Note: the PDK is modified. The flow below ran on IHP SG13G2 with a modified .lib file, in which the cells' delays, pin capacitances and power were randomly rescaled. The results are therefore not those of the original IHP SG13G2. The other PDK files (.lef, .gds, wire RC) are unchanged.

### src/rtl/imm_pixel_mask.sv
// ---------------------------------------------------------------------------
// imm_pixel_mask
//
// Purpose:
//     Rectangular pass-window mask for a stream of RGB444 pixels. Each pixel
//     arrives with its row/column coordinate and its own copy of the window
//     origin and mask enable. With the mask enabled (Tx=1), pixels inside the
//     window pass unchanged and pixels outside are replaced by FILL. With the
//     mask disabled (Tx=0), every pixel passes unchanged. The window-hit flag
//     is reported in both modes.
//
//     A single register stage gives exactly one cycle of latency. There is
//     no backpressure: a new pixel can be accepted every cycle.
//
// Parameters:
//     MASK_ROWS  window height in rows (1..512)
//     MASK_COLS  window width in columns (1..256)
//     FILL       replacement colour for masked-out pixels
//
// Ports:
//     clk           system clock, rising edge
//     rst_n         synchronous active-low reset
//     in_valid      inputs below are valid this cycle
//     pixel         input pixel {R[11:8], G[7:4], B[3:0]}
//     i_p, j_p      pixel row (0..511) / column (0..255)
//     i_offset      window top row
//     j_offset      window left column
//     Tx            1 = apply mask, 0 = bypass
//     out_valid     pixel_result / in_window carry a new pixel this cycle
//     pixel_result  masked (or bypassed) pixel
//     in_window     window-hit flag for the pixel on pixel_result
// ---------------------------------------------------------------------------
module imm_pixel_mask #(
    parameter int          MASK_ROWS = 64,
    parameter int          MASK_COLS = 64,
    parameter logic [11:0] FILL      = 12'h000
) (
    input  logic        clk,
    input  logic        rst_n,
    input  logic        in_valid,
    input  logic [11:0] pixel,
    input  logic [8:0]  i_p,
    input  logic [7:0]  j_p,
    input  logic [8:0]  i_offset,
    input  logic [7:0]  j_offset,
    input  logic        Tx,
    output logic        out_valid,
    output logic [11:0] pixel_result,
    output logic        in_window
);

    // Window bounds are computed in widths large enough to hold
    // offset + size without overflow (511+512 and 255+256), so a window that
    // runs past the image edge is simply clipped and never wraps to zero.
    localparam int ROW_W = 11;
    localparam int COL_W = 10;

    localparam logic [ROW_W-1:0] ROWS_EXT = ROW_W'(MASK_ROWS);
    localparam logic [COL_W-1:0] COLS_EXT = COL_W'(MASK_COLS);

    logic [ROW_W-1:0] i_p_ext;
    logic [ROW_W-1:0] i_off_ext;
    logic [ROW_W-1:0] row_end;
    logic [COL_W-1:0] j_p_ext;
    logic [COL_W-1:0] j_off_ext;
    logic [COL_W-1:0] col_end;

    logic row_hit;
    logic col_hit;
    logic hit;

    logic        out_valid_d,    out_valid_q;
    logic [11:0] pixel_result_d, pixel_result_q;
    logic        in_window_d,    in_window_q;

    // Window-hit decode. The upper bound is exclusive: the last row inside
    // is i_offset + MASK_ROWS - 1, and likewise for columns.
    always_comb begin
        i_p_ext   = ROW_W'(i_p);
        i_off_ext = ROW_W'(i_offset);
        row_end   = i_off_ext + ROWS_EXT;
        j_p_ext   = COL_W'(j_p);
        j_off_ext = COL_W'(j_offset);
        col_end   = j_off_ext + COLS_EXT;

        row_hit = (i_p_ext >= i_off_ext) && (i_p_ext < row_end);
        col_hit = (j_p_ext >= j_off_ext) && (j_p_ext < col_end);
        hit     = row_hit && col_hit;
    end

    // Next-state for the output stage. out_valid follows in_valid every
    // cycle; the data and hit flag only update on an accepted pixel so they
    // hold through bubbles.
    always_comb begin
        out_valid_d    = in_valid;
        pixel_result_d = pixel_result_q;
        in_window_d    = in_window_q;

        if (in_valid) begin
            in_window_d = hit;
            if (Tx && !hit) begin
                pixel_result_d = FILL;
            end else begin
                pixel_result_d = pixel;
            end
        end
    end

    // Output register. Reset wins over in_valid, so a pixel presented during
    // reset is dropped.
    always_ff @(posedge clk) begin
        if (!rst_n) begin
            out_valid_q    <= 1'b0;
            pixel_result_q <= 12'h000;
            in_window_q    <= 1'b0;
        end else begin
            out_valid_q    <= out_valid_d;
            pixel_result_q <= pixel_result_d;
            in_window_q    <= in_window_d;
        end
    end

    assign out_valid    = out_valid_q;
    assign pixel_result = pixel_result_q;
    assign in_window    = in_window_q;

endmodule

### config.mk
export PLATFORM = ihp-sg13g2
export DESIGN_NAME = imm_pixel_mask
export DESIGN_NICKNAME = d
export VERILOG_FILES = /design/src/rtl/imm_pixel_mask.sv
export SDC_FILE = /design/constraint.sdc
export NUM_CORES = 1
export LEC_CHECK = 0
export BUFFER_PORTS_ARGS = -buffer_cell sg13g2_buf_4
export CORE_AREA = 18 18 87 90
export CTS_BUF_LIST = sg13g2_buf_2
export CTS_CLUSTER_SIZE = 6
export DETAILED_ROUTE_END_ITERATION = 10
export DIE_AREA = 0 0 105 108
export GPL_ROUTABILITY_DRIVEN = 0
export LIB_FILES = /design/modified/sg13g2_stdcell_typ_1p20V_25C.lib
export PLACE_DENSITY_LB_ADDON = 0.2
export SLEW_MARGIN = 20
export SYNTH_ARGS = -nofsm -noshare
export SYNTH_HDL_FRONTEND = slang
export SYNTH_SLANG_ARGS = --single-unit
### constraint.sdc
create_clock -name clk -period 1.91 [get_ports clk]
set_clock_uncertainty 0.2 [all_clocks]
set_input_delay 0.382 -clock clk [delete_from_list [all_inputs] [get_ports clk]]
set_output_delay 0.382 -clock clk [all_outputs]
set_load 0.05 [all_outputs]
### ihp-sg13g2_excerpts/config.mk
# Excerpt of ihp-sg13g2/config.mk
# A value set with ?= is a default, which the design's own settings replace.
export DONT_USE_CELLS += \
sg13g2_lgcp_1 \
sg13g2_sighold \
sg13g2_slgcp_1 \
sg13g2_dfrbp_2
export CORE_MARGIN ?= 17.5
export PLACE_DENSITY ?= 0.65
export MIN_ROUTING_LAYER    ?= Metal2
export MAX_ROUTING_LAYER    ?= Metal5
### ihp-sg13g2_excerpts/tech.lef
# Excerpt of ihp-sg13g2/lef/sg13g2_tech.lef
LAYER Metal2
  TYPE ROUTING ;
  DIRECTION VERTICAL ;
  PITCH 0.48 ;
  WIDTH 0.20 ;
END Metal2
LAYER Metal3
  TYPE ROUTING ;
  DIRECTION HORIZONTAL ;
  PITCH 0.42 ;
  WIDTH 0.20 ;
END Metal3
LAYER Metal4
  TYPE ROUTING ;
  DIRECTION VERTICAL ;
  PITCH 0.48 ;
  WIDTH 0.20 ;
END Metal4
LAYER Metal5
  TYPE ROUTING ;
  DIRECTION HORIZONTAL ;
  PITCH 0.42 ;
  WIDTH 0.20 ;
END Metal5
# Excerpt of ihp-sg13g2/lef/sg13g2_stdcell.lef
SITE CoreSite
  CLASS CORE ;
  SIZE 0.48 BY 3.78 ;
END CoreSite
### ihp-sg13g2_excerpts/setRC.tcl
# Excerpt of ihp-sg13g2/setRC.tcl
# Resistance in kohm and capacitance in pF, per um of wire. Final timing uses extracted values instead.
set_layer_rc -layer Metal2 -resistance 2.53519E-03 -capacitance 1.69121E-04
set_layer_rc -layer Metal3 -resistance 1.54329E-03 -capacitance 1.82832E-04
set_layer_rc -layer Metal4 -resistance 6.31424E-04 -capacitance 1.66454E-04
set_layer_rc -layer Metal5 -resistance 6.84051E-04 -capacitance 8.57431E-05
set_wire_rc -signal -resistance 2.07259E-03 -capacitance 1.73072E-04
set_wire_rc -clock -resistance 2.48603E-03 -capacitance 1.44812E-04
### ihp-sg13g2_excerpts/modified/cells.lib
/* Modified .lib (not the original IHP SG13G2 values) */
/* An excerpt, not the whole library; the values are the modified ones that the flow read. Cells:
   for some kinds of gate, the type with the most instances after synthesis of the first run. It
   also covers part of the worst setup path after synthesis of the first run. Delay tables are given
   for some arcs of that path, cut to the rows and columns near its slews and loads. Where several
   tables fit an arc's edges, the slowest sets its delay; tables that set no delay on this path are
   left out. The other tables are samples, cut to their first index points. Other cells, attributes
   and tables are omitted. */
/* /design/modified/sg13g2_stdcell_typ_1p20V_25C.lib (modified) */
library (sg13g2_stdcell_typ_1p20V_25C) {
  delay_model : table_lookup;
  capacitive_load_unit (1,pf);
  leakage_power_unit : "1pW";
  time_unit : "1ns";
  voltage_unit : "1V";
  nom_voltage : 1.2;
  power_lut_template (POWER_7x7ds1) {
    variable_1 : input_transition_time;
    variable_2 : total_output_net_capacitance;
  }
  lu_table_template (TIMING_DELAY_7x7ds1) {
    variable_1 : input_net_transition;
    variable_2 : total_output_net_capacitance;
  }
  power_lut_template (passive_POWER_7x1ds1) {
    variable_1 : input_transition_time;
  }
  cell (sg13g2_a221oi_1) {
    area : 14.5152;
    pin (Y) {
      direction : "output";
      function : "!((A1*A2)+(B1*B2)+C1)";
      max_capacitance : 0.3;
      timing () {
        related_pin : "A1";
        timing_sense : negative_unate;
        timing_type : combinational;
        when : "(A2 * B1 * !B2 * !C1)";
        cell_rise (TIMING_DELAY_7x7ds1) {
          index_1 ("0.0186, 0.0966, 0.174");
          index_2 ("0.001, 0.0234");
          values ( \
            "0.116401, 0.335012", \
            "0.147299, 0.368202", \
            "0.168744, 0.393221" \
          );
        }
      }
    }
    pin (A1) {
      direction : "input";
      capacitance : 0.00219525;
      rise_capacitance : 0.00217652;
      fall_capacitance : 0.00221397;
    }
    pin (A2) {
      direction : "input";
      capacitance : 0.00222183;
      rise_capacitance : 0.00225756;
      fall_capacitance : 0.0021861;
    }
    pin (B1) {
      direction : "input";
      capacitance : 0.00216415;
      rise_capacitance : 0.002158;
      fall_capacitance : 0.00217031;
    }
    pin (B2) {
      direction : "input";
      capacitance : 0.00223524;
      rise_capacitance : 0.00228308;
      fall_capacitance : 0.0021874;
    }
    pin (C1) {
      direction : "input";
      capacitance : 0.00211337;
      rise_capacitance : 0.00217069;
      fall_capacitance : 0.00205604;
    }
  }
  cell (sg13g2_a22oi_1) {
    area : 10.8486;
    cell_leakage_power : 58.3233;
    pin (Y) {
      direction : "output";
      function : "!((A1*A2)+(B1*B2))";
      max_capacitance : 0.3;
      internal_power () {
        related_pin : "B2";
        rise_power (POWER_7x7ds1) {
          index_1 ("0.0186, 0.0966, 0.174");
          index_2 ("0.001, 0.0234, 0.039");
          values ( \
            "0.00202822, 0.00221974, 0.00221049", \
            "0.00182066, 0.00204251, 0.00208986", \
            "0.00186174, 0.0020273, 0.00202061" \
          );
        }
      }
    }
    pin (A1) {
      direction : "input";
      capacitance : 0.00229667;
      rise_capacitance : 0.00227962;
      fall_capacitance : 0.00231372;
    }
    pin (A2) {
      direction : "input";
      capacitance : 0.00229081;
      rise_capacitance : 0.00232882;
      fall_capacitance : 0.0022528;
    }
    pin (B1) {
      direction : "input";
      capacitance : 0.00224802;
      rise_capacitance : 0.00234954;
      fall_capacitance : 0.00214652;
    }
    pin (B2) {
      direction : "input";
      capacitance : 0.00223139;
      rise_capacitance : 0.0022783;
      fall_capacitance : 0.00218448;
    }
  }
  cell (sg13g2_and2_1) {
    area : 9.072;
    cell_leakage_power : 52.2918;
    pin (X) {
      direction : "output";
      function : "(A*B)";
      max_capacitance : 0.3;
    }
    pin (A) {
      direction : "input";
      capacitance : 0.0022883;
      rise_capacitance : 0.00228993;
      fall_capacitance : 0.00228667;
    }
    pin (B) {
      direction : "input";
      capacitance : 0.00228251;
      rise_capacitance : 0.00233055;
      fall_capacitance : 0.00223447;
    }
  }
  cell (sg13g2_and4_2) {
    area : 16.3296;
    pin (X) {
      direction : "output";
      function : "(A*B*C*D)";
      max_capacitance : 0.6;
      timing () {
        related_pin : "B";
        timing_sense : positive_unate;
        timing_type : combinational;
        cell_rise (TIMING_DELAY_7x7ds1) {
          index_1 ("0.0966, 0.174");
          index_2 ("0.001, 0.0468");
          values ( \
            "0.24094, 0.369226", \
            "0.274844, 0.404583" \
          );
        }
      }
    }
    pin (A) {
      direction : "input";
      capacitance : 0.0021363;
      rise_capacitance : 0.00212846;
      fall_capacitance : 0.00214416;
    }
    pin (B) {
      direction : "input";
      capacitance : 0.00224332;
      rise_capacitance : 0.00227855;
      fall_capacitance : 0.0022081;
    }
    pin (C) {
      direction : "input";
      capacitance : 0.00224135;
      rise_capacitance : 0.00228491;
      fall_capacitance : 0.00219779;
    }
    pin (D) {
      direction : "input";
      capacitance : 0.00224739;
      rise_capacitance : 0.00229942;
      fall_capacitance : 0.00219536;
    }
  }
  cell (sg13g2_buf_1) {
    area : 7.2576;
    cell_leakage_power : 50.7458;
    pin (X) {
      direction : "output";
      function : "A";
      max_capacitance : 0.3;
    }
    pin (A) {
      direction : "input";
      capacitance : 0.00205968;
      rise_capacitance : 0.00208638;
      fall_capacitance : 0.00203299;
    }
  }
  cell (sg13g2_buf_8) {
    area : 23.5872;
    pin (X) {
      direction : "output";
      function : "A";
      max_capacitance : 2.4;
      timing () {
        related_pin : "A";
        timing_sense : positive_unate;
        timing_type : combinational;
        cell_rise (TIMING_DELAY_7x7ds1) {
          index_1 ("0.0186, 0.0966");
          index_2 ("0.001, 0.1872");
          values ( \
            "0.10783, 0.248412", \
            "0.1808, 0.323651" \
          );
        }
      }
    }
    pin (A) {
      direction : "input";
      capacitance : 0.00779486;
      rise_capacitance : 0.00792505;
      fall_capacitance : 0.00766468;
    }
  }
  cell (sg13g2_dfrbpq_1) {
    area : 48.9888;
    cell_leakage_power : 326.73;
    pin (Q) {
      direction : "output";
      function : "IQ";
      max_capacitance : 0.3;
      timing () {
        related_pin : "CLK";
        timing_sense : non_unate;
        timing_type : rising_edge;
        cell_rise (TIMING_DELAY_7x7ds1) {
          index_1 ("0.0186, 0.0966");
          index_2 ("0.001, 0.0234");
          values ( \
            "0.289177, 0.409879", \
            "0.358684, 0.480449" \
          );
        }
      }
    }
    pin (CLK) {
      direction : "input";
      capacitance : 0.00268659;
      rise_capacitance : 0.00288027;
      fall_capacitance : 0.00246063;
      internal_power () {
        rise_power (passive_POWER_7x1ds1) {
          index_1 ("0.0186, 0.0966, 0.174");
          values ( \
            "0.0082851, 0.00799537, 0.00801517" \
          );
        }
      }
    }
    pin (D) {
      direction : "input";
      capacitance : 0.00137703;
      rise_capacitance : 0.00136724;
      fall_capacitance : 0.00138683;
    }
    pin (RESET_B) {
      direction : "input";
      capacitance : 0.00493406;
      rise_capacitance : 0.00494369;
      fall_capacitance : 0.00492603;
    }
    ff (IQ,IQN) {
      clear : "RESET_B'";
      clocked_on : "CLK";
      next_state : "D";
    }
  }
  cell (sg13g2_inv_1) {
    area : 5.4432;
    cell_leakage_power : 22.0511;
    pin (Y) {
      direction : "output";
      function : "!(A)";
      max_capacitance : 0.3;
      timing () {
        related_pin : "A";
        timing_sense : negative_unate;
        timing_type : combinational;
        cell_rise (TIMING_DELAY_7x7ds1) {
          index_1 ("0.0186, 0.0966, 0.174");
          index_2 ("0.001, 0.0234");
          values ( \
            "0.0306414, 0.126496", \
            "0.0593518, 0.189795", \
            "0.0736944, 0.239935" \
          );
        }
      }
    }
    pin (A) {
      direction : "input";
      capacitance : 0.00286745;
      rise_capacitance : 0.0029192;
      fall_capacitance : 0.00281571;
    }
  }
  cell (sg13g2_nand2b_1) {
    area : 9.072;
    cell_leakage_power : 69.4537;
    pin (Y) {
      direction : "output";
      function : "!(!A_N*B)";
      max_capacitance : 0.3;
      timing () {
        related_pin : "A_N";
        timing_sense : positive_unate;
        timing_type : combinational;
        cell_rise (TIMING_DELAY_7x7ds1) {
          index_1 ("0.0186, 0.0966, 0.174");
          index_2 ("0.001, 0.0234, 0.039");
          values ( \
            "0.0755304, 0.170466, 0.233572", \
            "0.12389, 0.219653, 0.28303", \
            "0.154389, 0.251028, 0.314305" \
          );
        }
      }
    }
    pin (A_N) {
      direction : "input";
      capacitance : 0.00168163;
      rise_capacitance : 0.00170407;
      fall_capacitance : 0.0016592;
    }
    pin (B) {
      direction : "input";
      capacitance : 0.00226903;
      rise_capacitance : 0.00235778;
      fall_capacitance : 0.00218028;
    }
  }
  cell (sg13g2_nor2b_1) {
    area : 9.072;
    cell_leakage_power : 61.2213;
    pin (Y) {
      direction : "output";
      function : "!(A+!B_N)";
      max_capacitance : 0.3;
      timing () {
        related_pin : "A";
        timing_sense : negative_unate;
        timing_type : combinational;
        cell_rise (TIMING_DELAY_7x7ds1) {
          index_1 ("0.0186, 0.0966, 0.174");
          index_2 ("0.001, 0.0234, 0.039");
          values ( \
            "0.0360284, 0.17145, 0.263421", \
            "0.0594192, 0.207427, 0.299516", \
            "0.0720286, 0.241538, 0.335079" \
          );
        }
      }
      internal_power () {
        related_pin : "B_N";
        rise_power (POWER_7x7ds1) {
          index_1 ("0.0186, 0.0966, 0.174");
          index_2 ("0.001, 0.0234, 0.039");
          values ( \
            "0.00475877, 0.00494119, 0.00492816", \
            "0.0046501, 0.0048836, 0.00498578", \
            "0.00461373, 0.0048282, 0.00483564" \
          );
        }
      }
    }
    pin (A) {
      direction : "input";
      capacitance : 0.00216338;
      rise_capacitance : 0.00221806;
      fall_capacitance : 0.00210869;
    }
    pin (B_N) {
      direction : "input";
      capacitance : 0.00167679;
      rise_capacitance : 0.00169914;
      fall_capacitance : 0.00165445;
    }
  }
  cell (sg13g2_o21ai_1) {
    area : 9.072;
    cell_leakage_power : 51.9224;
    pin (Y) {
      direction : "output";
      function : "!((A1+A2)*B1)";
      max_capacitance : 0.3;
      timing () {
        related_pin : "A1";
        timing_sense : negative_unate;
        timing_type : combinational;
        cell_rise (TIMING_DELAY_7x7ds1) {
          index_1 ("0.0186, 0.0966, 0.174");
          index_2 ("0.001, 0.0234");
          values ( \
            "0.118309, 0.39582", \
            "0.168766, 0.453177", \
            "0.201575, 0.502264" \
          );
        }
      }
    }
    pin (A1) {
      direction : "input";
      capacitance : 0.00306811;
      rise_capacitance : 0.0031524;
      fall_capacitance : 0.00298382;
    }
    pin (A2) {
      direction : "input";
      capacitance : 0.00303995;
      rise_capacitance : 0.00321006;
      fall_capacitance : 0.00286983;
    }
    pin (B1) {
      direction : "input";
      capacitance : 0.00292076;
      rise_capacitance : 0.00300265;
      fall_capacitance : 0.00283887;
    }
  }
  cell (sg13g2_or2_1) {
    area : 9.072;
    pin (X) {
      direction : "output";
      function : "(A+B)";
      max_capacitance : 0.3;
      timing () {
        related_pin : "A";
        timing_sense : positive_unate;
        timing_type : combinational;
        cell_rise (TIMING_DELAY_7x7ds1) {
          index_1 ("0.0186, 0.0966, 0.174");
          index_2 ("0.001, 0.0234, 0.039");
          values ( \
            "0.0907504, 0.196969, 0.266896", \
            "0.150584, 0.257645, 0.327658", \
            "0.18917, 0.297631, 0.367577" \
          );
        }
      }
    }
    pin (A) {
      direction : "input";
      capacitance : 0.00209844;
      rise_capacitance : 0.00209041;
      fall_capacitance : 0.00210646;
    }
    pin (B) {
      direction : "input";
      capacitance : 0.00195255;
      rise_capacitance : 0.00199662;
      fall_capacitance : 0.00190848;
    }
  }
  cell (sg13g2_or4_1) {
    area : 14.5152;
    cell_leakage_power : 88.1174;
    pin (X) {
      direction : "output";
      function : "(A+B+C+D)";
      max_capacitance : 0.3;
    }
    pin (A) {
      direction : "input";
      capacitance : 0.00219967;
      rise_capacitance : 0.00221087;
      fall_capacitance : 0.00218848;
    }
    pin (B) {
      direction : "input";
      capacitance : 0.00212258;
      rise_capacitance : 0.00215241;
      fall_capacitance : 0.00209275;
    }
    pin (C) {
      direction : "input";
      capacitance : 0.00209473;
      rise_capacitance : 0.00213806;
      fall_capacitance : 0.00205141;
    }
    pin (D) {
      direction : "input";
      capacitance : 0.00202495;
      rise_capacitance : 0.00211358;
      fall_capacitance : 0.00193631;
    }
  }
  cell (sg13g2_tiehi) {
    area : 7.2576;
    cell_leakage_power : 20.3231;
    pin (L_HI) {
      direction : "output";
      function : "1";
    }
  }
}
# results with the modified .lib
* Yosys cells after proc, flatten, opt, wreduce, memory -nomap -nowiden
Index checks and enable logic that the tools add are counted.
** Word-level totals
- RAM bits :: 0
- Flip-flop bits (word level) :: 14
- Bits of input ports :: 50
- Bits in latches :: 0
- Logic and storage cells :: 15
- Memories kept :: 0
- Memory bits (read-only) :: 0
** Cells by class
- Reductions and logical operators :: 5
- Add/subtract/negate cells :: 2
- Multiply operators :: 0
- $lt $le $gt $ge :: 4
- Multiplexer cells :: 1
- Eq/ne operators :: 0
- Bitwise operators :: 0
- Shift operators :: 0
- Div/mod/pow operators :: 0
** Operator list (number)
- 2-to-1 mux 12 bit :: 1
- adder 9 x 7 -> 10 bit, second input constant :: 1
- less-than comparator 9 x 10 -> 1 bit :: 1
- adder 8 x 7 -> 9 bit, second input constant :: 1
- greater-or-equal comparator 9 bit :: 1
- less-than comparator 8 x 9 -> 1 bit :: 1
- greater-or-equal comparator 8 bit :: 1
- logical AND 1 bit :: 4
- logical NOT 1 bit :: 1

* Logic depth before layout (Yosys ltp)
Gate-level depths: netlist of the first run.
- Depth after elaboration :: 7
- Gate-level depth with buffers :: 8

* Worst setup path before layout of the first run
OpenSTA, ideal clock, no wires.
- Kind :: input to register
- Start :: in i_p[1]
- End :: reg pixel_result_q[0], in the netlist pixel_result[0]
- Stages on the path :: 8
- Path slack :: -0.200 ns
- Arrival time :: 1.693 ns
- Required time :: 1.493 ns
- Buffers on the path :: 1
- Cells stage by stage :: or2_1 > a221oi_1 > or4_1 > and2_1 > a221oi_1 > and4_2 > buf_8 > a21o_1
** Between the ends
- Word-level cells in the longest chain between the ends :: 6
** Ends and longest elaborated chain
- from (decl) :: RTL line 42 : input logic [8:0] i_p,
- less-than comparator 9 x 10 -> 1 bit / greater-or-equal comparator 9 bit (equally long branches) :: RTL line 86 : row_hit = (i_p_ext >= i_off_ext) && (i_p_ext < row_end);
- logical AND 1 bit * :: RTL line 86
- logical AND 1 bit * :: RTL line 88 : hit = row_hit && col_hit;
- logical NOT 1 bit * :: RTL line 101 : if (Tx && !hit) begin
- logical AND 1 bit * :: RTL line 101
- 2-to-1 mux 12 bit * :: RTL line 101
- to (signal assigned) :: RTL line 118 : pixel_result_q <= pixel_result_d;
- to (decl) :: RTL line 73 : logic [11:0] pixel_result_d, pixel_result_q;
Every way passes the cells marked *; elsewhere a longest branch is shown, timed or not.
A chain may end at the register's enable or synchronous reset.

* Final worst setup path of the first run
- Start :: in i_p[1]
- End :: reg pixel_result_q[6], in the netlist pixel_result[6]
The elaborated chain is that of the path after synthesis.

* Use of the excerpt's cells after synthesis of the first run
** Instances and area
- nor2b_1 :: number 22, area 199.6 µm²
- dfrbpq_1 :: number 14, area 685.8 µm²
- a22oi_1 :: number 13, area 141.0 µm²
- nand2b_1 :: number 13, area 117.9 µm²
- inv_1 :: number 13, area 70.8 µm²
- a221oi_1 :: number 6, area 87.1 µm²
- o21ai_1 :: number 6, area 54.4 µm²
- and2_1 :: number 2, area 18.1 µm²
- buf_1 :: number 2, area 14.5 µm²
- buf_8 :: number 1, area 23.6 µm²
- and4_2 :: number 1, area 16.3 µm²
- or4_1 :: number 1, area 14.5 µm²
- or2_1 :: number 1, area 9.1 µm²
- tiehi :: number 1, area 7.3 µm²
- types not in the excerpt (12) :: number 55, area 553.4 µm²
- all cells :: number 151, area 2013.5 µm²

* Slew, load and delay along the worst setup path after synthesis of the first run
OpenSTA, ideal clock, no wires.
** Launch
- Kind :: input to register
- Arrival at the input port :: 0.3820 ns
** Arcs
- or2_1 :: pins A -> X, edges rise -> rise, input transition 0.0000 ns, output load 0.0023 pF, arc delay 0.0826 ns, output arrival 0.4646 ns
- a221oi_1 :: pins B2 -> Y, edges rise -> fall, input transition 0.0322 ns, output load 0.0021 pF, arc delay 0.0652 ns, output arrival 0.5298 ns
- or4_1 :: pins B -> X, edges fall -> fall, input transition 0.0667 ns, output load 0.0045 pF, arc delay 0.3399 ns, output arrival 0.8697 ns
- and2_1 :: pins B -> X, edges fall -> fall, input transition 0.0753 ns, output load 0.0022 pF, arc delay 0.1170 ns, output arrival 0.9866 ns
- a221oi_1 :: pins A1 -> Y, edges fall -> rise, input transition 0.0263 ns, output load 0.0023 pF, arc delay 0.1320 ns, output arrival 1.1186 ns
- and4_2 :: pins B -> X, edges rise -> rise, input transition 0.1104 ns, output load 0.0138 pF, arc delay 0.2831 ns, output arrival 1.4016 ns
- buf_8 :: pins A -> X, edges rise -> rise, input transition 0.0821 ns, output load 0.0211 pF, arc delay 0.1826 ns, output arrival 1.5842 ns
- a21o_1 :: pins A2 -> X, edges rise -> rise, input transition 0.0520 ns, output load 0.0014 pF, arc delay 0.1091 ns, output arrival 1.6933 ns
** End of the path
- Arrival time :: 1.6933 ns
- Required time :: 1.4933 ns
- Path slack :: -0.2000 ns

# results with the modified .lib
==> metrics.txt, run 1 <==
run status complete, but fails checks; violated checks setup timing; post-route cell area approximately 0.0033 sq mm; worst setup path startpoint i_p[1]; Tapcells 0; placed insts between 200 and 250; number of unique standard cell types used by synthesis 26; kind of critical path primary input to register; die height roughly 110 um; setup repair after global routing missed its margin yes; number of synthesis warnings 1; via count about 1,300; cell family with the largest share of critical-path delay simple AND/OR/NAND/NOR gates; WHS Path Cells 2; crit path time final between 1.5 and 2 ns; CP Data Required Time 1.88 ns; number of max-fanout violations in the final report 0; maximum number of buffers from clock root to sink 2; category of the worst setup path launch point primary input; final setup vio count 11; non-filler instance count after layout 247; Detailed Place HPWL approximately 4.6 mm; post-route total power 0.0006196 W; FF-to-FF setup slack between 0.8 and 0.9 ns; WP buf/inv 2; number of DRC markers in iteration 0 between 40 and 50; Slew Limit Headroom 0.8936; Area growth, synth to finish 62.07%; length of routed Metal4 wiring between 70 and 80 um; type of the worst min-delay path primary input to register; iteration count of the initial detailed-routing pass 4; placed inst area 0.003148 sq mm; max_cap viols 0; final count of hold timing violations 0; standby leakage power around 47 nW; CTS Sinks 14; Initial Util 0.4312; total count of max-transition violations in the final report 0; clock tree from TritonCTS done; Mean Syn Cell Area around 13 sq um; chain of cells forming the critical path buf_16 > nand2b_1 > a21oi_1 > or4_1 > and2_1 > a221oi_1 > and4_2 > buf_8 > a21o_1; Arrival @ worst endpoint a little under 2 ns; number of nets with antenna violations after detailed routing 0; clock-pin transition on the worst setup and hold timing paths approximately 0.15 ns; share of post-route cells with drive strength above 1 0.2955; nets 299; overall die width 105 um; Critical-path top delay cell sg13g2_or4_1; number of antenna violations at the first check in global routing 0; Wirelength per Cell between 20 and 25 um; cts hold-fix bufs 0; GR Overflow Total 0; share of the clock period used by the worst path after layout 1.029; worst reg2reg path depth 3; GRT Resource Usage Total 0.06583; post-detailed-routing wire length 5.320 mm; Routed Metal3 length 2.165 mm; Max IR drop VDD 2.136 mV; sum of routed wire segments on Metal2 3.075 mm; largest net degree at the start of global routing 9; Fmax achieved 0.5090 GHz; flop and latch count out of synthesis 14; number of H-tree levels 1; vias in the first global route roughly 1,400; CTS buffer count 3; Skew-Pair Late Insertion Delay ~0.36 ns; pre-CTS worst setup slack -0.4705 ns; DRC errors left 0; cell area after technology mapping between 0.002 and 0.0025 sq mm; Antenna Diode Count 0; delay contributed by the slowest stage of the critical path around 0.36 ns; Min-Delay Endpoint pixel_result[5]; number of filler cells placed in the layout 237; CP endpoint kind register; Buffers on Ports 63; number of cells produced by synthesis 151; detail-routed via count per cell 5.235; Site Rows 18; end of the worst register-to-register path pixel_result[9]; I/O Pins 64; total negative setup slack -0.4848 ns; post-synthesis sequential area ratio 0.3406; reg-to-reg critical path startpoint pixel_result[9]; clock root buffer sg13g2_buf_2; beginning of the worst hold path pixel[5]; total power divided by cell area between 150 and 200 mW/mm^2; floorplan die area 0.01134 sq mm; final worst-path setup slack -0.05470 ns; CORE AREA between 0.004 and 0.005 sq mm; wire length of the first global-routing pass roughly 8.6 mm; CP Max Fanout 8; number of stages on the worst setup path 9; measured slew at the worst slew-check pin around 0.27 ns
## area by class of cell
type                            count  area, sq um  area share
Multi-Input combinational cell    119         1198      0.3669
Timing Repair Buffer               84         1181      0.3619
Sequential cell                    14        685.8      0.2101
Tie cell                           14        101.6     0.03113
Inverter                           13        70.76     0.02168
Clock buffer                        3        27.22    0.008338
## layer usage
metal	vias up	part of all wire	track usage
Metal5	-	0	0
Metal4	0	0.015	0
Metal3	27	0.41	0.09854
Metal2	541	0.58	0.1723
Metal1	725	-	-
## cells in the mapped netlist
cell             instances  area share
sg13g2_dfrbpq_1         14        0.34
sg13g2_or4_1             1      0.0072
sg13g2_a21oi_1           9       0.041
sg13g2_and4_2            1      0.0081
sg13g2_tiehi             1      0.0036
sg13g2_o21ai_1           6       0.027
sg13g2_or2_1             1      0.0045
sg13g2_nand2b_2          2       0.014
sg13g2_nand3_1           2      0.0090
sg13g2_inv_1            13       0.035
sg13g2_nor2_1           10       0.036
sg13g2_nor4_1            2       0.011
sg13g2_buf_4             1      0.0072
sg13g2_nor4_2            1       0.011
sg13g2_nand2_1           6       0.022
sg13g2_and2_1            2      0.0090
sg13g2_nor2b_1          22       0.099
sg13g2_nor3_1            7       0.032
sg13g2_nand3b_1          1      0.0063
sg13g2_nand4_1           2       0.011
sg13g2_buf_8             1       0.012
sg13g2_a21o_1           12       0.076
sg13g2_a22oi_1          13       0.070
sg13g2_nand2b_1         13       0.059
sg13g2_buf_1             2      0.0072
sg13g2_a221oi_1          6       0.043
## logic make-up (layout without fill, tap and decap cells)
group,count (synthesis),in the layout,synth area share
and+or+nand+nor,73,73,0.3379
AOI/OAI and AO/OA,46,46,0.2566
buffers and inverters,17,100,0.06128
DFF,14,14,0.3406
other,1,14,0.003604
## cell usage in the layout (no fill, tap or decap), types with 4 or more instances in the layout
cell type	n
sg13g2_buf_2	4
sg13g2_buf_4	59
sg13g2_nor2b_1	22
sg13g2_a21oi_1	9
sg13g2_nor3_1	7
sg13g2_inv_1	13
sg13g2_a22oi_1	13
sg13g2_dfrbpq_1	14
sg13g2_buf_1	18
sg13g2_nor2_1	10
sg13g2_nand2b_1	13
sg13g2_nand2_1	6
sg13g2_tiehi	14
sg13g2_a221oi_1	6
sg13g2_buf_8	4
sg13g2_a21o_1	12
sg13g2_o21ai_1	6
## worst max path at each step
| stage | endpoint | slack (ns) |
|---|---|---|
| after floorplan | pixel_result[0] | -0.15 |
| after global placement | pixel_result[1] | -0.45 |
| after detailed placement | pixel_result[4] | -0.47 |
| after CTS | pixel_result[4] | -0.06 |
| after global routing | pixel_result[11] | -0.17 |
| final | pixel_result[6] | -0.05 |
## state kept, by name, summed over array words and instances, names as in the netlist
| register | cells |
|---|---|
| in_window | 1 |
| out_valid | 1 |
| pixel_result | 12 |
## power by group
| group | switching, W | internal, W | total [W] |
|---|---|---|---|
| Clock | 0.0000569 | 0.0000405 | 0.0000974 |
| Sequential | 0.00000434 | 0.000304 | 0.000308 |
| Combinational | 0.0000806 | 0.000133 | 0.000214 |
## worst register-to-register path: stages, from the launching register on
cell	delay [ns]
sg13g2_dfrbpq_1	0.45
sg13g2_a22oi_1	0.10
sg13g2_nor2b_1	0.07
sg13g2_a21o_1	0.08
## through the flow
step	utilization	hold slack, ns
finish	0.6989	0.06075
detailed placement	0.6740	0.3447
global route	0.6989	0.01312
global placement	0.6740	0.3608
floorplan	-	0.3321
CTS	0.6923	0.05817
## repair_timing
action                     in CTS  in global routing
setup endpoints to repair      10                 11
setup buffers                   0                  1
pin swaps                      17                  3
hold endpoints to repair        0                  0
gates resized for setup         5                  2
(Power assumes the default switching activity.)
==> inputs of run 2 (changes only) <==
--- a/config.mk
+++ b/config.mk
@@ -13,7 +13,7 @@
 export DIE_AREA = 0 0 105 108
 export GPL_ROUTABILITY_DRIVEN = 0
 export LIB_FILES = /design/modified/sg13g2_stdcell_typ_1p20V_25C.lib
-export PLACE_DENSITY_LB_ADDON = 0.2
+export PLACE_DENSITY = 0.77
 export SLEW_MARGIN = 20
 export SYNTH_ARGS = -nofsm -noshare
 export SYNTH_HDL_FRONTEND = slang
# results with the modified .lib
==> metrics.txt, run 2 (same netlist as run 1, synthesis figures left out) <==
Antenna Diode Count 0 (unchanged); beginning of the worst hold path in_valid; post-detailed-routing wire length 5.348 mm (+0.53%); DRC errors left 0 (unchanged); placed insts 240 (-1.2%); total power divided by cell area 189.6 mW/mm^2 (-0.13%); die height 108 um (unchanged); run status complete, but fails checks; CTS Sinks 14 (unchanged); Tapcells 0 (unchanged); maximum number of buffers from clock root to sink 2 (unchanged); category of the worst setup path launch point primary input; share of the clock period used by the worst path after layout 1.057 (+0.02874); CP Data Required Time 1.89 ns (about the same); share of post-route cells with drive strength above 1 0.3049 (+0.009331); Skew-Pair Late Insertion Delay 0.35 ns (about the same); clock tree from TritonCTS done; Wirelength per Cell 21.74 um (+0.93%); number of DRC markers in iteration 0 105 (+140%); I/O Pins 64 (unchanged); Routed Metal3 length 2.401 mm (+11%); type of the worst min-delay path primary input to register; kind of critical path primary input to register; number of max-fanout violations in the final report 0 (unchanged); reg-to-reg critical path startpoint pixel_result[9]; overall die width 105 um (unchanged); CP Max Fanout 5 (-3); switching power as a share of total power 0.2293 (+0.0004620); Arrival @ worst endpoint 2.00 ns (+0.07 ns); number of filler cells placed in the layout 241 (+1.7%); wire length of the first global-routing pass 8.366 mm (-2.6%); delay contributed by the slowest stage of the critical path 0.35 ns (about the same); total count of max-transition violations in the final report 0 (unchanged); floorplan die area 0.01134 sq mm (unchanged); largest net degree at the start of global routing 9 (unchanged); nets 298 (-0.33%); end of the worst register-to-register path pixel_result[9]; final count of hold timing violations 0 (unchanged); pre-CTS worst setup slack -0.5276 ns (-0.05709 ns); crit path time final 2.020 ns (+0.05490 ns); Detailed Place HPWL 4.608 mm (-0.48%); via count 1,343 (+3.9%); most common library cell in the layout ignoring fill and taps sg13g2_buf_4; length of routed Metal4 wiring 113 um (+43%); Area growth, synth to finish 60.36%; post-route cell area 0.003230 sq mm (-1.1%); Critical-path top delay cell sg13g2_or4_1; highest-count cells in the layout ignoring fill and taps 62 x sg13g2_buf_4, 22 x sg13g2_nor2b_1, 16 x sg13g2_buf_1; clock root buffer sg13g2_buf_2; FF-to-FF setup slack 0.85 ns (+0.03 ns); Comb power frac 0.341 (-0.005); Buffers on Ports 63 (unchanged); CTS buffer count 3 (unchanged); number of antenna violations at the first check in global routing 0 (unchanged); Largest register FFs 12 (unchanged); detail-routed via count per cell 5.459 (+4.3%); Initial Util 0.4312 (unchanged); cts hold-fix bufs 0 (unchanged); final setup vio count 12 (+1); WHS Path Cells 2 (unchanged); Max IR drop VDD 0.9172 mV (-57%); measured slew at the worst slew-check pin 0.2562 ns (-0.01044 ns); worst reg2reg path depth 3 (unchanged); Fmax achieved 0.4951 GHz (-2.7%); Min-Delay Endpoint out_valid; number of H-tree levels 1 (unchanged); setup repair after global routing missed its margin yes; Site Rows 18 (unchanged); max_cap viols 0 (unchanged); sum of routed wire segments on Metal2 2.820 mm (-8.3%); internal power 0.0004718 W (-1.2%); non-filler instance count after layout 246 (-0.40%); placed inst area 0.003112 sq mm (-1.2%); total negative setup slack -1.126 ns (-0.6413 ns); CP endpoint kind register; final worst-path setup slack -0.1096 ns (-0.05490 ns); chain of cells forming the critical path buf_4 > nand2b_1 > a21oi_2 > or4_1 > and2_1 > a221oi_1 > and4_2 > buf_2 > a21o_1; share of total power in sequential cells 0.502 (+0.005); standby leakage power 47.32 nW (+0.71%); reported net switching power 0.0001404 W (-0.99%); vias in the first global route 1,361 (-0.44%); Slew Limit Headroom 0.8978 (+0.004163); iteration count of the initial detailed-routing pass 4 (unchanged); GRT Resource Usage Total 0.06392 (-0.001912); CORE AREA 0.004670 sq mm (unchanged); Clock Power Share 0.157 (about the same); violated checks setup timing; GR Overflow Total 0 (unchanged); number of nets with antenna violations after detailed routing 0 (unchanged); clock-pin transition on the worst setup and hold timing paths 0.15 ns (about the same); final core area utilization 0.6915 (-0.007381)
==> run 2: cell types whose count changed in the layout (fill, tap and decap cells not counted) <==
cell,before,now
sg13g2_buf_4,59,62
sg13g2_buf_1,18,16
sg13g2_a21oi_2,0,1
sg13g2_buf_8,4,3
sg13g2_buf_16,2,1
sg13g2_a21oi_1,9,8
==> run 2: how the worst max path moves through the flow <==
| stage | start | end | slack (ns) |
|---|---|---|---|
| 6_report | i_p[1] | pixel_result[9] | -0.11 |
| 2_1_floorplan | j_offset[7] | pixel_result[0] | -0.15 |
| 4_1_cts | j_offset[7] | pixel_result[1] | -0.11 |
| 5_1_grt | j_offset[7] | pixel_result[6] | -0.18 |
| 3_5_place_dp | j_offset[7] | pixel_result[10] | -0.53 |
| 3_3_place_gp | j_offset[7] | pixel_result[4] | -0.48 |
==> run 2: layout make-up <==
cell class | instances | area, sq um | area share
clock buffer | 3 | 27.22 | 0.008427
timing repair buffer | 83 | 1141 | 0.3534
tie | 14 | 101.6 | 0.03146
sequential | 14 | 685.8 | 0.2124
multi-input combinational | 119 | 1203 | 0.3725
inverter | 13 | 70.76 | 0.02191
==> run 2: power groups by stage <==
| stage | Clock, W | Sequential (W) | Combinational (W) |
|---|---|---|---|
| 2_1_floorplan | 0 | 0.000338 | 0.0000641 |
| 3_3_place_gp | 0 | 0.000317 | 0.000195 |
| 3_5_place_dp | 0 | 0.000317 | 0.000200 |
| 4_1_cts | 0.0000980 | 0.000308 | 0.000206 |
| 5_1_grt | 0.000109 | 0.000309 | 0.000224 |
| 6_report | 0.0000961 | 0.000308 | 0.000209 |
==> run 2: what timing repair did <==
item,4_1_cts,5_1_grt
setup endpoints to repair,10,12
setup buffers,2,1
pin swaps,7,7
resized for setup,4,3
==> run 2: critical path: cells and delay by family <==
family,cells,cell delay [ns]
buffers and inverters,2,0.36
AND/OR/NAND/NOR,4,0.92
AO/OA/AOI/OAI,3,0.33
==> run 2: through the flow <==
stage | hold WS, ns | power [W]
floorplan | 0.3321 | 0.0004022
global placement | 0.3478 | 0.0005118
detailed placement | 0.3506 | 0.0005171
CTS | 0.06002 | 0.0006116
global route | 0.03024 | 0.0006424
finish | 0.06707 | 0.0006122
==> run 2: metal layers <==
metal / part of all wire / track usage
Metal5: 0.0022 / 0
Metal2: 0.53 / 0.1595
Metal4: 0.021 / 0
Metal3: 0.45 / 0.1018
==> inputs of run 3 (changes only) <==
--- a/config.mk
+++ b/config.mk
@@ -13,7 +13,7 @@
 export DIE_AREA = 0 0 105 108
 export GPL_ROUTABILITY_DRIVEN = 0
 export LIB_FILES = /design/modified/sg13g2_stdcell_typ_1p20V_25C.lib
-export PLACE_DENSITY = 0.77
+export PLACE_DENSITY = 0.79
 export SLEW_MARGIN = 20
 export SYNTH_ARGS = -nofsm -noshare
 export SYNTH_HDL_FRONTEND = slang
# results with the modified .lib
==> metrics.txt, run 3 (same netlist as run 1, synthesis figures left out) <==
run status complete, but fails checks; violated checks setup timing; measured slew at the worst slew-check pin 0.2573 ns (+0.001092 ns); Max IR drop VDD 1.002 mV (+9.2%); via count 1,381 (+2.8%); total power divided by cell area 191.8 mW/mm^2 (+1.2%); total count of max-transition violations in the final report 0 (unchanged); Min-Delay Endpoint pixel_result[4]; clock root buffer sg13g2_buf_2; clock-pin transition on the worst setup and hold timing paths 0.15 ns (about the same); CORE AREA 0.004670 sq mm (unchanged); top layer used by detailed routing Metal4; nets 296 (-0.67%); Antenna Diode Count 0 (unchanged); end of the worst register-to-register path pixel_result[2]; placed insts 239 (-0.42%); number of H-tree levels 1 (unchanged); final setup vio count 13 (+1); Buffers on Ports 63 (unchanged); share of the clock period used by the worst path after layout 1.057 (about the same); detail-routed via count per cell 5.660 (+3.7%); type of the worst min-delay path primary input to register; worst reg2reg path depth 3 (unchanged); most common library cell in the layout ignoring fill and taps sg13g2_buf_4; sum of routed wire segments on Metal2 2.887 mm (+2.4%); share of post-route cells with drive strength above 1 0.2992 (-0.005698); floorplan die area 0.01134 sq mm (unchanged); Skew-Pair Late Insertion Delay 0.36 ns (about the same); CP Data Required Time 1.86 ns (-0.03 ns); final worst-path setup slack -0.1087 ns (+0.0008780 ns); max_cap viols 0 (unchanged); category of the worst setup path launch point primary input; CTS buffer count 3 (unchanged); number of antenna violations at the first check in global routing 0 (unchanged); number of nets with antenna violations after detailed routing 0 (unchanged); CP endpoint kind register; clock tree from TritonCTS done; die height 108 um (unchanged); Slew Limit Headroom 0.8974 (about the same); Area growth, synth to finish 59.28%; CTS Sinks 14 (unchanged); Tapcells 0 (unchanged); WHS Path Cells 2 (unchanged); number of filler cells placed in the layout 224 (-7.1%); CP Max Fanout 8 (+3); maximum number of buffers from clock root to sink 2 (unchanged); number of DRC markers in iteration 0 83 (-21%); total negative setup slack -1.060 ns (+0.06658 ns); DRC errors left 0 (unchanged); worst hold margin 0.06160 ns (-0.005468 ns); kind of critical path primary input to register; post-detailed-routing wire length 5.570 mm (+4.2%); crit path time final 2.019 ns (-0.0008780 ns); non-filler instance count after layout 244 (-0.81%); post-route cell area 0.003208 sq mm (-0.67%); number of max-fanout violations in the final report 0 (unchanged); largest net degree at the start of global routing 9 (unchanged); beginning of the worst hold path pixel[4]; reg-to-reg critical path startpoint pixel_result[2]; Initial Util 0.4312 (unchanged); Fmax achieved 0.4954 GHz (about the same); I/O Pins 64 (unchanged); Routed Metal3 length 2.463 mm (+2.6%); standby leakage power 48.51 nW (+2.5%); final count of hold timing violations 0 (unchanged); Wirelength per Cell 22.83 um (+5.0%); FF-to-FF setup slack 0.83 ns (-0.02 ns); overall die width 105 um (unchanged); Site Rows 18 (unchanged); placed inst area 0.003121 sq mm (+0.29%); length of routed Metal4 wiring 219 um (+94%); iteration count of the initial detailed-routing pass 4 (unchanged); setup repair after global routing missed its margin yes; GRT Resource Usage Total 0.06729 (+0.003369); GR Overflow Total 0 (unchanged); Detailed Place HPWL 4.894 mm (+6.2%); Largest register FFs 12 (unchanged); vias in the first global route 1,363 (+0.15%); highest-count cells in the layout ignoring fill and taps 62 x sg13g2_buf_4, 22 x sg13g2_nor2b_1, 15 x sg13g2_buf_1; wire length of the first global-routing pass 8.690 mm (+3.9%); Arrival @ worst endpoint 1.97 ns (-0.03 ns)
## run 3: changes by cell type in the layout (fill, tap and decap cells not counted)
| cell | change |
|---|---|
| sg13g2_a21oi_2 | -1 |
| sg13g2_a21oi_1 | +1 |
| sg13g2_buf_2 | -1 |
| sg13g2_buf_1 | -1 |
## run 3: repair_timing
item | CTS | global route
gates resized for setup | 3 | 0
endpoints found under the setup margin | 11 | 13
pin swaps | 8 | 5
hold buffers | 0 | 0
setup buffers | 1 | 1
## run 3: worst max path at each step
stage,start,end,slack (ns),depth (start not counted)
5_1_grt,j_offset[7],in_window,-0.19,9
2_1_floorplan,j_offset[7],pixel_result[0],-0.15,8
3_5_place_dp,j_offset[7],pixel_result[9],-0.46,9
4_1_cts,j_offset[7],in_window,-0.03,9
6_report,j_offset[7],in_window,-0.11,9
3_3_place_gp,j_offset[7],pixel_result[3],-0.40,9
## run 3: per-layer routing
metal   up-vias  track usage
Metal1      719            -
Metal2      618       0.1682
Metal3       44       0.1024
Metal4        0     0.005757
Metal5        -            0
## run 3: power breakdown
group	switching, W	total [W]	internal [W]
Sequential	0.00000395	0.000308	0.000304
Combinational	0.0000831	0.000210	0.000127
Clock	0.0000569	0.0000974	0.0000405
## run 3: stage by stage
stage               total power, W  setup WS [ns]  utilization
floorplan                0.0004022        -0.1519            -
global placement         0.0005124        -0.4034       0.6682
detailed placement       0.0005198        -0.4576       0.6682
CTS                      0.0006156       -0.03037       0.6853
global route             0.0006437        -0.1855       0.6869
finish                   0.0006153        -0.1087       0.6869
## run 3: final cells by class
class / count / area [sq um] / area share
inverters: 13 / 70.76 / 0.02206
clock buffers: 3 / 27.22 / 0.008484
flip-flops and latches: 14 / 685.8 / 0.2138
tie cells: 14 / 101.6 / 0.03167
multi-input cells: 119 / 1198 / 0.3733
repair buffers: 81 / 1125 / 0.3507
## run 3: critical path, cell delays in order
cell and delay (ns):
sg13g2_buf_16 0.11, sg13g2_nand2b_2 0.17, sg13g2_nand2b_1 0.14, sg13g2_a221oi_1 0.19, sg13g2_nand4_1 0.23, sg13g2_nor4_2 0.14
sg13g2_and4_2 0.31, sg13g2_buf_8 0.20, sg13g2_nand2b_1 0.11
